==> config.mk <==
export PLATFORM = ihp-sg13g2
export DESIGN_NAME = mem_port_sched
export DESIGN_NICKNAME = d
export VERILOG_FILES = /design/src/rtl/mem_port_sched.sv
export SDC_FILE = /design/constraint.sdc
export NUM_CORES = 1
export LEC_CHECK = 0
export BUFFER_PORTS_ARGS = -buffer_cell sg13g2_buf_1
export CAP_MARGIN = 15
export CORE_MARGIN = 22
export CORE_UTILIZATION = 53
export DETAILED_ROUTE_END_ITERATION = 6
export HOLD_SLACK_MARGIN = 0.1
export PLACE_DENSITY = 0.82
export SKIP_CTS_REPAIR_TIMING = 1
export SLEW_MARGIN = 20
export SYNTH_ARGS = -nofsm -noshare
export SYNTH_HDL_FRONTEND = slang
export SYNTH_SLANG_ARGS = --single-unit
==> constraint.sdc <==
create_clock -name clk -period 1.6 [get_ports clk]
set_clock_uncertainty 0.05 [all_clocks]
set_input_delay 0.24 -clock clk [delete_from_list [all_inputs] [get_ports clk]]
set_output_delay 0.24 -clock clk [all_outputs]
set_load 0.05 [all_outputs]
==> src/rtl/mem_port_sched.sv <==
// Shares one single-port memory bus between CPU fetch and data access.
// One-entry fetch buffer, CPU stall generation and a bus watchdog.
module mem_port_sched #(
    parameter int TIMEOUT = 1023
) (
    input  logic        clk,
    input  logic        rst,
    input  logic [31:0] i_inst_addr,
    output logic [31:0] o_inst,
    input  logic [31:0] i_data_addr,
    input  logic [31:0] i_data,
    output logic [31:0] o_data,
    input  logic [1:0]  i_data_rw,
    output logic        o_cpu_stall,
    output logic        o_mem_req,
    output logic        o_mem_we,
    output logic [31:0] o_mem_addr,
    output logic [31:0] o_mem_wdata,
    input  logic [31:0] i_mem_rdata,
    input  logic        i_mem_ack,
    input  logic        i_err_clr,
    output logic        o_bus_err
);

    localparam logic [1:0] IDLE = 2'd0;
    localparam logic [1:0] DATA = 2'd1;
    localparam logic [1:0] INST = 2'd2;
    localparam logic [9:0] TMO  = 10'(TIMEOUT);

    logic [1:0]  state_q, state_d;
    logic        req_q, req_d;
    logic        we_q, we_d;
    logic [31:0] addr_q, addr_d;
    logic [31:0] wdata_q, wdata_d;
    logic [31:0] data_q, data_d;
    logic [31:0] inst_q, inst_d;
    logic [31:0] fbuf_addr_q, fbuf_addr_d;
    logic        fbuf_valid_q, fbuf_valid_d;
    logic        d_done_q, d_done_d;
    logic        err_q, err_d;
    logic [9:0]  wdog_q, wdog_d;

    logic        need_d, need_i, busy;
    logic        timeout, done;
    logic [31:0] rdata;

    assign need_d  = (i_data_rw != 2'b00) && !d_done_q;
    assign need_i  = !(fbuf_valid_q && fbuf_addr_q == i_inst_addr);
    assign busy    = (state_q != IDLE);
    assign timeout = busy && !i_mem_ack && (wdog_q == TMO);
    assign done    = busy && (i_mem_ack || timeout);
    // An aborted access completes as if the bus returned zero.
    assign rdata   = i_mem_ack ? i_mem_rdata : 32'd0;

    assign o_cpu_stall = busy || need_d || need_i;
    assign o_mem_req   = req_q;
    assign o_mem_we    = we_q;
    assign o_mem_addr  = addr_q;
    assign o_mem_wdata = wdata_q;
    assign o_data      = data_q;
    assign o_inst      = inst_q;
    assign o_bus_err   = err_q;

    always_comb begin
        state_d      = state_q;
        req_d        = req_q;
        we_d         = we_q;
        addr_d       = addr_q;
        wdata_d      = wdata_q;
        data_d       = data_q;
        inst_d       = inst_q;
        fbuf_addr_d  = fbuf_addr_q;
        fbuf_valid_d = fbuf_valid_q;
        d_done_d     = d_done_q;
        err_d        = err_q;
        wdog_d       = wdog_q;
        if (i_err_clr) err_d = 1'b0;
        unique case (state_q)
            IDLE: begin
                wdog_d = 10'd0;
                if (!o_cpu_stall) d_done_d = 1'b0;
                if (need_d) begin
                    state_d = DATA;
                    req_d   = 1'b1;
                    we_d    = i_data_rw[1];
                    addr_d  = i_data_addr;
                    wdata_d = i_data;
                    wdog_d  = 10'd1;
                end else if (need_i) begin
                    state_d = INST;
                    req_d   = 1'b1;
                    we_d    = 1'b0;
                    addr_d  = i_inst_addr;
                    wdog_d  = 10'd1;
                end
            end
            DATA, INST: begin
                if (done) begin
                    state_d = IDLE;
                    req_d   = 1'b0;
                    we_d    = 1'b0;
                    wdog_d  = 10'd0;
                    if (timeout) err_d = 1'b1;
                    if (state_q == DATA) begin
                        d_done_d = 1'b1;
                        if (!we_q) begin
                            data_d = rdata;
                        end else if (addr_q == fbuf_addr_q) begin
                            fbuf_valid_d = 1'b0;
                        end
                    end else begin
                        fbuf_addr_d  = addr_q;
                        inst_d       = rdata;
                        fbuf_valid_d = 1'b1;
                    end
                end else begin
                    wdog_d = wdog_q + 10'd1;
                end
            end
            default: begin
                state_d = IDLE;
                req_d   = 1'b0;
                wdog_d  = 10'd0;
            end
        endcase
    end

    always_ff @(posedge clk or negedge rst) begin
        if (!rst) begin
            state_q      <= IDLE;
            req_q        <= 1'b0;
            we_q         <= 1'b0;
            addr_q       <= 32'd0;
            wdata_q      <= 32'd0;
            data_q       <= 32'd0;
            inst_q       <= 32'd0;
            fbuf_addr_q  <= 32'd0;
            fbuf_valid_q <= 1'b0;
            d_done_q     <= 1'b0;
            err_q        <= 1'b0;
            wdog_q       <= 10'd0;
        end else begin
            state_q      <= state_d;
            req_q        <= req_d;
            we_q         <= we_d;
            addr_q       <= addr_d;
            wdata_q      <= wdata_d;
            data_q       <= data_d;
            inst_q       <= inst_d;
            fbuf_addr_q  <= fbuf_addr_d;
            fbuf_valid_q <= fbuf_valid_d;
            d_done_q     <= d_done_d;
            err_q        <= err_d;
            wdog_q       <= wdog_d;
        end
    end

endmodule

==> results of run 1 <==
-- registers in the layout, summed over array words and instances, names as in the netlist --
register and flops:
o_inst 32, o_mem_addr 32, o_mem_we 1, wdog_q 10, o_mem_req 1, state_q 2, o_mem_wdata 32, d_done_q 1
fbuf_addr_q 32, fbuf_valid_q 1, o_data 32, o_bus_err 1
-- stage by stage --
| step | power (W) | cell area [sq um] |
|---|---|---|
| after floorplan | 0.01226 | 15370 |
| after global placement | 0.01371 | 17730 |
| after detailed placement | 0.01384 | 17730 |
| after CTS | 0.01827 | 19320 |
| after global routing | 0.01936 | 20670 |
| final | 0.01868 | 20670 |
-- where the power goes --
group | total [W] | internal (W) | switching, W
sequential | 0.00892 | 0.00799 | 0.000931
clock | 0.00444 | 0.00299 | 0.00145
combinational | 0.00532 | 0.00179 | 0.00352
total | 0.0187 | 0.0128 | 0.00591
-- per-layer routing --
layer	wire (um)	GRT usage, %	up-vias
Metal4	1876	0.3031	6
Metal2	20630	25.53	3696
Metal1	-	-	3742
Metal3	18240	17.58	282
Metal5	24	0	-
-- placed cells by master, fill, tap and decap left out, types with 10 or more instances in the layout --
cell type	count
buf_2	18
xor2_1	56
buf_16	16
nor2_1	111
nand2b_1	10
xnor2_1	18
dfrbpq_2	15
o21ai_1	11
a22oi_1	64
a221oi_1	33
inv_1	83
buf_8	46
buf_1	360
dfrbpq_1	162
dlygate4sd3_1	65
mux2_1	96
nand4_1	11
-- area by class of cell --
type	count	share of cell area [%]
repair buffers	461	20.40
clock buffers	49	7.276
multi-input cells	469	28.06
inverters	68	1.791
flip-flops and latches	177	42.08
clock inverters	15	0.3950
-- kinds of logic (layout without fill, tap and decap cells) --
| logic type | after synthesis | count (layout) | synth area share, % |
|---|---|---|---|
| mux | 96 | 96 | 11.34 |
| compound gates | 112 | 112 | 8.569 |
| buf+inv | 122 | 593 | 6.329 |
| simple gates | 187 | 187 | 10.34 |
| xor+xnor | 74 | 74 | 6.990 |
| flops | 177 | 177 | 56.43 |
-- worst reg2reg max path: cells and delay by family, from the launching register on --
| kind | cells | stage delay [ns] |
|---|---|---|
| buf+inv | 3 | 0.34 |
| flops | 1 | 0.18 |
| xor+xnor | 1 | 0.13 |
| compound gates | 1 | 0.15 |
| simple gates | 3 | 0.59 |
-- final timing paths --
| kind | endpoint | slack (ns) | depth (start not counted) |
|---|---|---|---|
| max | o_cpu_stall | -0.15 | 6 |
| min | o_mem_we | 0.11 | 5 |
| max reg2reg | o_mem_addr[16] | 0 | 8 |
| min reg2reg | o_bus_err | 0.24 | 2 |
| max in group asynchronous | o_mem_we | 0.95 | 3 |
| min in group asynchronous | fbuf_addr_q[19] | 0.15 | 2 |
==> results.py, run 1 <==
metrics = {
    "critical_path": {
        "crit_path_end_kind": "output pin",
        "cp_data_required_time_ns": 1.31,
        "critPathKind": "register to output pin",
        "path_max_fanout": 3,
        "cpLargestDelayFamily": "simple AND/OR/NAND/NOR gates",
        "cpPeakStageDelay_ns": 0.19,
        "cp-start-kind": "register",
        "crit_buf_inv": 1,
        "cp_slowest_cell": "dfrbpq_2",
        "cp-startpoint": "fbuf_addr_q[21]",
        "cp_common_cell": "nor4_2",
        "timing.critical_path.cells": "xor2_1, nor4_2, nand4_1, nor4_2, nand3_1, buf_8",
        "cp.arrival_ns": 1.46,
        "rr_startpoint": "fbuf_addr_q[6]",
    },
    "finish": {
        "regArea_sq_um": 8698,
        "fin_util_pct": 73.14,
        "area_delta_synth_final_pct": 34.51,
        "fillers": 1119,
        "n_antenna_cell": 0,
        "instances_no_fill": 1239,
        "final_net_count": 1360,
        "multi_input_area_sq_um": 5801,
        "drive_gt1_share_pct": 8.717,
    },
    "timing": {
        "fin_hold_ws_ns": 0.1137,
        "worst_pin_slew_ns": 0.4548,
        "drv_slew": 0,
        "finalWorstSetupSlack_ns": -0.1519,
        "final.min_clock_period_ns": 1.752,
        "max-slew-margin-rel_pct": 81.86,
        "fmax_mhz": 570.8,
        "rsz0062_at_grt": "true",
        "hold_viol_final": 0,
        "drv_fanout": 1,
        "fin_setup_tns_ns": -0.1525,
        "finalCritPeriodShare_pct": 109.5,
        "setup_viol": 2,
    },
    "die": {
        "num_rows": 44,
        "die_area_sq_um": 45920,
        "taps": 0,
        "ios": 266,
        "fp.dieW_um": 214.3,
        "initial_utilization_pct": 54.38,
        "core_sq_um": 28260,
        "fp.dieH_um": 214.3,
    },
    "yosys": {
        "yosysWarnings": 1,
        "syn_area_sq_um": 15370,
        "ys_ff_latch": 177,
        "yosys.area.top_type": "dfrbpq_1",
        "synthesis.nets": 902,
        "synth_commonest_cells": "dfrbpq_1 (177), nor2_1 (111), mux2_1 (96)",
        "syn_area_per_cell_sq_um": 20.01,
        "synth_cell_types": 28,
        "ys_top_cells_by_area": "dfrbpq_1 (56%), mux2_1 (11%), xor2_1 (5.3%), nor2_1 (5.2%), a22oi_1 (4.5%)",
        "synth-seq-area-share_pct": 56.43,
        "ys.flop_type": "dfrbpq_1",
        "synth_most_common_cell": "dfrbpq_1",
        "netlist.area_leader.share_pct": 56.43,
        "netlist_instances": 768,
    },
    "place": {
        "gp_congestion": 0.6007,
        "place_inst": 1089,
        "post-dp-hpwl_um": 29590,
        "dp_slack_ns": -0.04973,
        "io_buffers": 265,
    },
    "global_route": {
        "grt_pass1_vias": 7530,
        "overflow": 0,
        "grt_max_degree": 17,
        "grt_pass1_wl_um": 54960,
        "grt_antenna_before_repair": 0,
        "grt.total_usage_pct": 10.63,
    },
    "cts": {
        "cts_tree": "built",
        "cts_made_buffers": 49,
        "h-tree-depth": 5,
        "path_clk_slew_ns": 0.03,
        "cts_buffer_depth": 3,
        "clock_sinks": 177,
        "clk_latency_ns": 0.37,
        "root_buffer": "buf_8",
    },
    "drt": {
        "via_per_inst": 6.236,
        "wirelength_um": 40770,
        "remaining_drc_errors": 0,
        "ant_nets": 0,
        "num_vias": 7726,
        "first_iter_violations": 465,
        "first_pass_iters": 4,
        "wl_per_cell_um": 32.91,
    },
    "run_status": {
        "violations": "max-fanout violations, negative setup slack",
        "status": "finished with violations",
    },
    "flow_run": {
        "max_cap_viol_count": 0,
    },
    "hold_path": {
        "worstHoldStart": "i_data_rw[1]",
        "min_path_type": "input pin to register",
    },
    "power_and_ir_drop": {
        "leakage_nw": 659.9,
        "power_density_nw_per_um2": 903.7,
        "ir_worst_vdd_mv": 12.24,
    },
}
Power figures use the tool's default switching activity.
==> run 2, diff against run 1 <==
--- a/config.mk
+++ b/config.mk
@@ -7,6 +7,7 @@
 export LEC_CHECK = 0
 export BUFFER_PORTS_ARGS = -buffer_cell sg13g2_buf_1
 export CAP_MARGIN = 15
+export CORE_ASPECT_RATIO = 1.2
 export CORE_MARGIN = 22
 export CORE_UTILIZATION = 53
 export DETAILED_ROUTE_END_ITERATION = 6
@@ -17,3 +18,4 @@
 export SYNTH_ARGS = -nofsm -noshare
 export SYNTH_HDL_FRONTEND = slang
 export SYNTH_SLANG_ARGS = --single-unit
+export TNS_END_PERCENT = 10
==> run 2 against run 1 <==
The flow still finishes with violations (max-fanout violations, negative setup slack). Count of clock-buffer cells in the layout did not move. Core utilization is 2.0 points lower. Final cell count is 0.97% lower. Sequential cell count is the same. Register-to-register slack got worse by 0.09 ns. First-iteration DRC count increased by 15%. Global-route usage about the same. Total power is 0.58% lower. Cell area down 1.2%. Die area up 0.14%. Clock power about the same. Hold slack improved by 0.0012 ns. Largest cell class unchanged. Highest routed layer unchanged.
==> results.py, run 2 (synthesis gave the netlist of run 1 again) <==
metrics = {
    "place": {
        "io_buffers": 265,
        "place_inst": 1088,
        "post-dp-hpwl_um": 29720,
        "gp_congestion": 0.5886,
    },
    "critical_path": {
        "cp-start-kind": "register",
        "cp_data_required_time_ns": 1.31,
        "ff2ff_path_depth": 8,
        "cp_common_cell": "nor4_2",
        "cp.arrival_ns": 1.44,
        "path_max_fanout": 3,
        "cpPeakStageDelay_ns": 0.19,
        "crit_path_end_kind": "output pin",
        "timing.critical_path.cells": "xor2_1, nor4_2, nand4_1, nor4_2, nand3_1, buf_8",
        "cp_slowest_cell": "dfrbpq_2",
        "critPathKind": "register to output pin",
    },
    "power_and_ir_drop": {
        "swShare_pct": 31.58,
        "leakage_nw": 695.2,
        "p_clk_share_pct": 24.0,
        "power_density_nw_per_um2": 909.6,
        "seq_power_share_pct": 48.0,
        "switching_power_w": 0.005865,
        "p_int_w": 0.01271,
        "ir_worst_vdd_mv": 14.54,
        "p_comb_share_pct": 28.0,
    },
    "drt": {
        "wl_per_cell_um": 33.73,
        "ant_nets": 0,
        "via_per_inst": 6.324,
        "first_iter_violations": 536,
        "remaining_drc_errors": 0,
        "wl_metal2_um": 22040,
        "num_vias": 7759,
        "wl_metal4_um": 2436,
        "wirelength_um": 41390,
        "first_pass_iters": 4,
        "routed-wl-metal3_um": 16880,
    },
    "global_route": {
        "grt_pass1_vias": 7361,
        "grt_pass1_wl_um": 55100,
        "grt_max_degree": 17,
        "overflow": 0,
        "grt.total_usage_pct": 10.68,
        "grt_antenna_before_repair": 0,
    },
    "timing": {
        "finalWorstSetupSlack_ns": -0.1287,
        "final.min_clock_period_ns": 1.729,
        "fmax_mhz": 578.5,
        "max-slew-margin-rel_pct": 86.78,
        "hold_viol_final": 0,
        "worst_pin_slew_ns": 0.3314,
        "drv_slew": 0,
        "drv_fanout": 1,
        "setup_viol": 30,
        "rsz0062_at_grt": "true",
        "finalCritPeriodShare_pct": 108.0,
    },
    "run_status": {
        "status": "finished with violations",
        "violations": "max-fanout violations, negative setup slack",
    },
    "die": {
        "die_area_sq_um": 45980,
        "fp.dieW_um": 199.4,
        "taps": 0,
        "initial_utilization_pct": 53.52,
        "fp.dieH_um": 230.5,
        "num_rows": 49,
        "ios": 266,
        "core_sq_um": 28720,
    },
    "finish": {
        "n_antenna_cell": 0,
        "final_common_cell": "buf_1",
        "fin_util_pct": 71.11,
        "drive_gt1_share_pct": 7.742,
        "area_delta_synth_final_pct": 32.87,
        "final_cell_mix": "buf_1 (353), dfrbpq_1 (168), nor2_1 (111), mux2_1 (96), inv_1 (83)",
        "instances_no_fill": 1227,
        "final_net_count": 1348,
        "fillers": 1172,
    },
    "hold_path": {
        "min_path_type": "input pin to register",
        "holdPathStages": 5,
    },
    "cts": {
        "h-tree-depth": 5,
        "cts_made_buffers": 49,
        "clock_sinks": 177,
        "cts_tree": "built",
        "clk_latency_ns": 0.37,
        "path_clk_slew_ns": 0.03,
        "root_buffer": "buf_8",
        "cts_buffer_depth": 3,
    },
    "flow_run": {
        "max_cap_viol_count": 0,
    },
}
==> run 2: changes by cell type in the layout (fill, tap and decap cells not counted), moves of 4 or more <==
| cell | previous run | this run |
|---|---|---|
| buf_1 | 360 | 353 |
| buf_4 | 5 | 9 |
| buf_8 | 46 | 36 |
| dfrbpq_1 | 162 | 168 |
| dfrbpq_2 | 15 | 9 |
==> run 2: power by group through the flow <==
stage                     Clock (W)  Sequential (W)  Combinational [W]
after floorplan                   0          0.0103            0.00195
after global placement            0         0.00883            0.00486
after detailed placement          0         0.00888            0.00493
after CTS                   0.00446         0.00886            0.00496
after global routing        0.00467         0.00904            0.00555
final                       0.00446         0.00891            0.00520
==> run 2: layout make-up <==
type,count,area [sq um],share of cell area [%]
multi-input combinational,469,5779,28.30
sequential,177,8687,42.54
timing repair buffer,449,3997,19.58
inverter,68,370.1,1.813
clock buffer,49,1504,7.366
clock inverter,15,81.65,0.3999
==> run 2: worst max-delay path: cells and delay by family (launching register included) <==
family,cells,cell delay (ns)
xor+xnor,1,0.13
buf+inv,1,0.13
simple gates,4,0.61
flops,1,0.19
==> run 2: stage by stage <==
stage	total power (W)	area [sq um]	worst slack, ns	setup TNS [ns]	hold slack [ns]
3_5_place_dp	0.01381	17610	-0.02812	-0.1600	0.2400
5_1_grt	0.01926	20420	-0.2569	-4.451	0.1208
4_1_cts	0.01828	19190	-0.2618	-0.2618	-0.05130
2_1_floorplan	0.01226	15370	0.07911	0	0.2362
3_3_place_gp	0.01368	17610	-0.009386	-0.04226	0.2299
6_report	0.01857	20420	-0.1287	-1.879	0.1149
==> run 2: final timing paths <==
path	slack, ns	from	end
max reg2reg	-0.09	fbuf_addr_q[19]	o_mem_addr[26]
max	-0.13	fbuf_addr_q[5]	o_cpu_stall
max in group asynchronous	0.74	rst	o_mem_wdata[7]
min reg2reg	0.25	o_inst[9]	o_inst[9]
min	0.11	i_data_rw[1]	o_mem_we
min in group asynchronous	0.34	rst	o_mem_addr[20]
==> run 2: routing by layer <==
metal	global-route usage, %	part of all wire, %	vias up
Metal5	0	0.070	-
Metal4	0.2560	5.9	2
Metal3	16.39	41	318
Metal2	27.15	53	3710
Metal1	-	-	3729
==> run 3, diff against run 2 <==
--- a/config.mk
+++ b/config.mk
@@ -5,6 +5,8 @@
 export SDC_FILE = /design/constraint.sdc
 export NUM_CORES = 1
 export LEC_CHECK = 0
+export ABC_AREA = 1
+export ABC_CLOCK_PERIOD_IN_PS = 1600
 export BUFFER_PORTS_ARGS = -buffer_cell sg13g2_buf_1
 export CAP_MARGIN = 15
 export CORE_ASPECT_RATIO = 1.2
@@ -12,7 +14,7 @@
 export CORE_UTILIZATION = 53
 export DETAILED_ROUTE_END_ITERATION = 6
 export HOLD_SLACK_MARGIN = 0.1
-export PLACE_DENSITY = 0.82
+export PLACE_DENSITY = 0.83
 export SKIP_CTS_REPAIR_TIMING = 1
 export SLEW_MARGIN = 20
 export SYNTH_ARGS = -nofsm -noshare
==> constraint.sdc (replaced) <==
create_clock -name clk -period 1.6 [get_ports clk]
set_clock_uncertainty 0.05 [all_clocks]
set_input_delay 0.32 -clock clk [delete_from_list [all_inputs] [get_ports clk]]
set_output_delay 0.32 -clock clk [all_outputs]
set_load 0.05 [all_outputs]
==> run 3 against run 2 <==
Sequential cell count did not move. First-iteration DRC count decreased by 7.8%. The flow still finishes with violations (max-fanout violations, negative setup slack). Cell area rose by 1.4%. Worst setup slack got worse by 0.065 ns. Critical path type unchanged. Global-route usage decreased by 0.12 points. Final cell count rose by 13%. Total power rose by 20%.
==> results.py, run 3 <==
metrics = {
    "finish": {
        "area_delta_synth_final_pct": 37.89,
        "final_net_count": 1509,
        "n_antenna_cell": 0,
        "fin_area_sq_um": 20710,
        "final_cell_mix": "buf_1 (349), nand2_1 (197), dfrbpq_1 (163), o21ai_1 (156), nor2_1 (93)",
        "drive_gt1_share_pct": 10.37,
        "final_common_cell": "buf_1",
    },
    "die": {
        "taps": 0,
        "die_area_sq_um": 45150,
        "fp.dieW_um": 197.7,
        "core_sq_um": 27780,
        "fp.dieH_um": 228.4,
        "num_rows": 48,
        "initial_utilization_pct": 54.06,
        "ios": 266,
    },
    "global_route": {
        "grt_pass1_wl_um": 53520,
        "grt_antenna_before_repair": 0,
        "top_usage_layer": "Metal2",
        "use_metal4_pct": 0.3493,
        "grt_max_degree": 17,
        "grt_pass1_vias": 7475,
        "grt.total_usage_pct": 10.55,
        "overflow": 0,
        "use_metal2_pct": 26.47,
        "grt.metal3_usage_pct": 16.55,
    },
    "power_and_ir_drop": {
        "seq_power_share_pct": 44.4,
        "p_clk_share_pct": 20.0,
        "switching_power_w": 0.007844,
        "leakage_nw": 628.6,
        "p_int_w": 0.01442,
        "swShare_pct": 35.23,
        "power_density_nw_per_um2": 1075,
        "p_comb_share_pct": 35.6,
        "ir_worst_vdd_mv": 11.50,
    },
    "yosys": {
        "synth-seq-area-share_pct": 57.74,
        "netlist_instances": 904,
        "synthesis.nets": 1038,
        "yosysWarnings": 1,
        "synth_cell_types": 22,
        "yosys.area.top_type": "dfrbpq_1",
        "ys_ff_latch": 177,
        "syn_area_per_cell_sq_um": 16.61,
        "synth_commonest_cells": "nand2_1 (202), dfrbpq_1 (177), o21ai_1 (156)",
        "syn_area_sq_um": 15020,
        "synth_most_common_cell": "nand2_1",
        "ys_top_cells_by_area": "dfrbpq_1 (58%), nand2_1 (9.8%), o21ai_1 (9.4%), nor2_1 (4.8%), mux2_1 (3.9%)",
        "ys.flop_type": "dfrbpq_1",
        "netlist.area_leader.share_pct": 57.74,
    },
    "cts": {
        "clk_latency_ns": 0.37,
        "path_clk_slew_ns": 0.03,
        "root_buffer": "buf_8",
        "cts_tree": "built",
        "h-tree-depth": 5,
        "cts_buffer_depth": 3,
        "cts_made_buffers": 49,
        "clock_sinks": 177,
    },
    "place": {
        "post-dp-hpwl_um": 28950,
        "postPlaceCellArea_sq_um": 17710,
        "dp_slack_ns": -0.06723,
        "io_buffers": 265,
        "gp_congestion": 0.6349,
    },
    "critical_path": {
        "cp_data_required_time_ns": 1.23,
        "critPathKind": "register to output pin",
        "path_max_fanout": 3,
        "cp-start-kind": "register",
        "cp.arrival_ns": 1.42,
        "crit_path_end_kind": "output pin",
    },
    "timing": {
        "rsz0062_at_grt": "true",
        "setup_viol": 1,
        "final.min_clock_period_ns": 1.793,
        "fmax_mhz": 557.6,
        "finalWorstSetupSlack_ns": -0.1933,
        "finalCritPeriodShare_pct": 112.1,
        "hold_viol_final": 0,
        "worst_pin_slew_ns": 0.2826,
        "max-slew-margin-rel_pct": 88.73,
        "drv_slew": 0,
        "drv_fanout": 1,
    },
    "flow_run": {
        "max_cap_viol_count": 0,
    },
    "hold_path": {
        "min_path_type": "input pin to register",
    },
    "drt": {
        "ant_nets": 0,
        "num_vias": 8129,
        "wl_per_cell_um": 28.73,
        "remaining_drc_errors": 0,
        "via_per_inst": 5.857,
        "wirelength_um": 39880,
        "first_pass_iters": 5,
        "first_iter_violations": 494,
    },
    "run_status": {
        "status": "finished with violations",
        "violations": "max-fanout violations, negative setup slack",
    },
}
[run 3: cell count changes in the layout (fill, tap and decap cells not counted), sizes merged, moves of 21 or more]
cell	previous run	this run
o21ai	11	156
mux2	96	32
buf	433	455
nand2	7	205
a221oi	33	1
a22oi	64	3
xor2	56	6
nand2b	10	31
[run 3: stage by stage]
stage | total power [W] | setup TNS, ns | util (%) | hold slack (ns) | cells
6_report | 0.02226 | -0.1933 | 74.54 | 0.1042 | 1388
5_1_grt | 0.02321 | -1.027 | 74.54 | 0.09879 | 1388
4_1_cts | 0.02177 | -0.2479 | 69.46 | 0.05754 | 1318
3_5_place_dp | 0.01728 | -0.7723 | 63.75 | 0.2306 | 1254
3_3_place_gp | 0.01710 | -0.2224 | 63.75 | 0.2263 | 1254
2_1_floorplan | 0.01484 | 0 | - | 0.2160 | 904
[run 3: cell type report]
class,count,area (sq um)
Clock buffer,49,1504
Clock inverter,15,81.65
Fill cell,1102,7074
Inverter,69,388.3
Multi-Input combinational cell,614,5563
Sequential cell,177,8696
Timing Repair Buffer,464,4474
[run 3: path summary, 6_finish.rpt]
kind | startpoint | endpoint | slack (ns) | cells past startpoint
worst max register to register | wdog_q[1] | fbuf_addr_q[22] | 0.02 | 11
max in group asynchronous | rst | o_mem_wdata[19] | 0.80 | 3
worst min register to register | o_data[28] | o_data[28] | 0.24 | 2
worst min-delay path | i_mem_rdata[27] | o_inst[27] | 0.10 | 3
min in group asynchronous | rst | state_q[1] | 0.25 | 2
worst max-delay path | fbuf_addr_q[19] | o_cpu_stall | -0.19 | 10
[run 3: per-layer routing]
metal   vias up  wire (um)  share of wire [%]
Metal1     4024          -                  -
Metal2     3778      20880                 52
Metal3      323      16840                 42
Metal4        4       2144                5.4
Metal5        -         16              0.040
[run 3: logic make-up (layout without fill, tap and decap cells)]
| group | Yosys count | in the layout | share of synthesized area (%) |
|---|---|---|---|
| simple gates | 379 | 379 | 19.45 |
| flops | 177 | 177 | 57.74 |
| buf+inv | 113 | 597 | 5.630 |
| mux | 32 | 32 | 3.866 |
| compound gates | 176 | 176 | 10.70 |
| xor+xnor | 27 | 27 | 2.610 |
[run 3: critical path, stage by stage, from the launching register on]
cell,delay [ns]
dfrbpq_2,0.21
inv_4,0.03
nand2_2,0.04
o21ai_1,0.07
nor3_2,0.10
nand2_1,0.08
nor2_2,0.09
nand2_2,0.07
nor2_2,0.07
nand3_1,0.17
buf_8,0.14
[run 3: power by group through the flow]
stage / Sequential, W / Combinational (W) / Clock, W
CTS: 0.00980 / 0.00751 / 0.00446
global placement: 0.00977 / 0.00733 / 0
finish: 0.00988 / 0.00794 / 0.00445
global route: 0.0100 / 0.00849 / 0.00467
detailed placement: 0.00982 / 0.00746 / 0
floorplan: 0.0122 / 0.00266 / 0
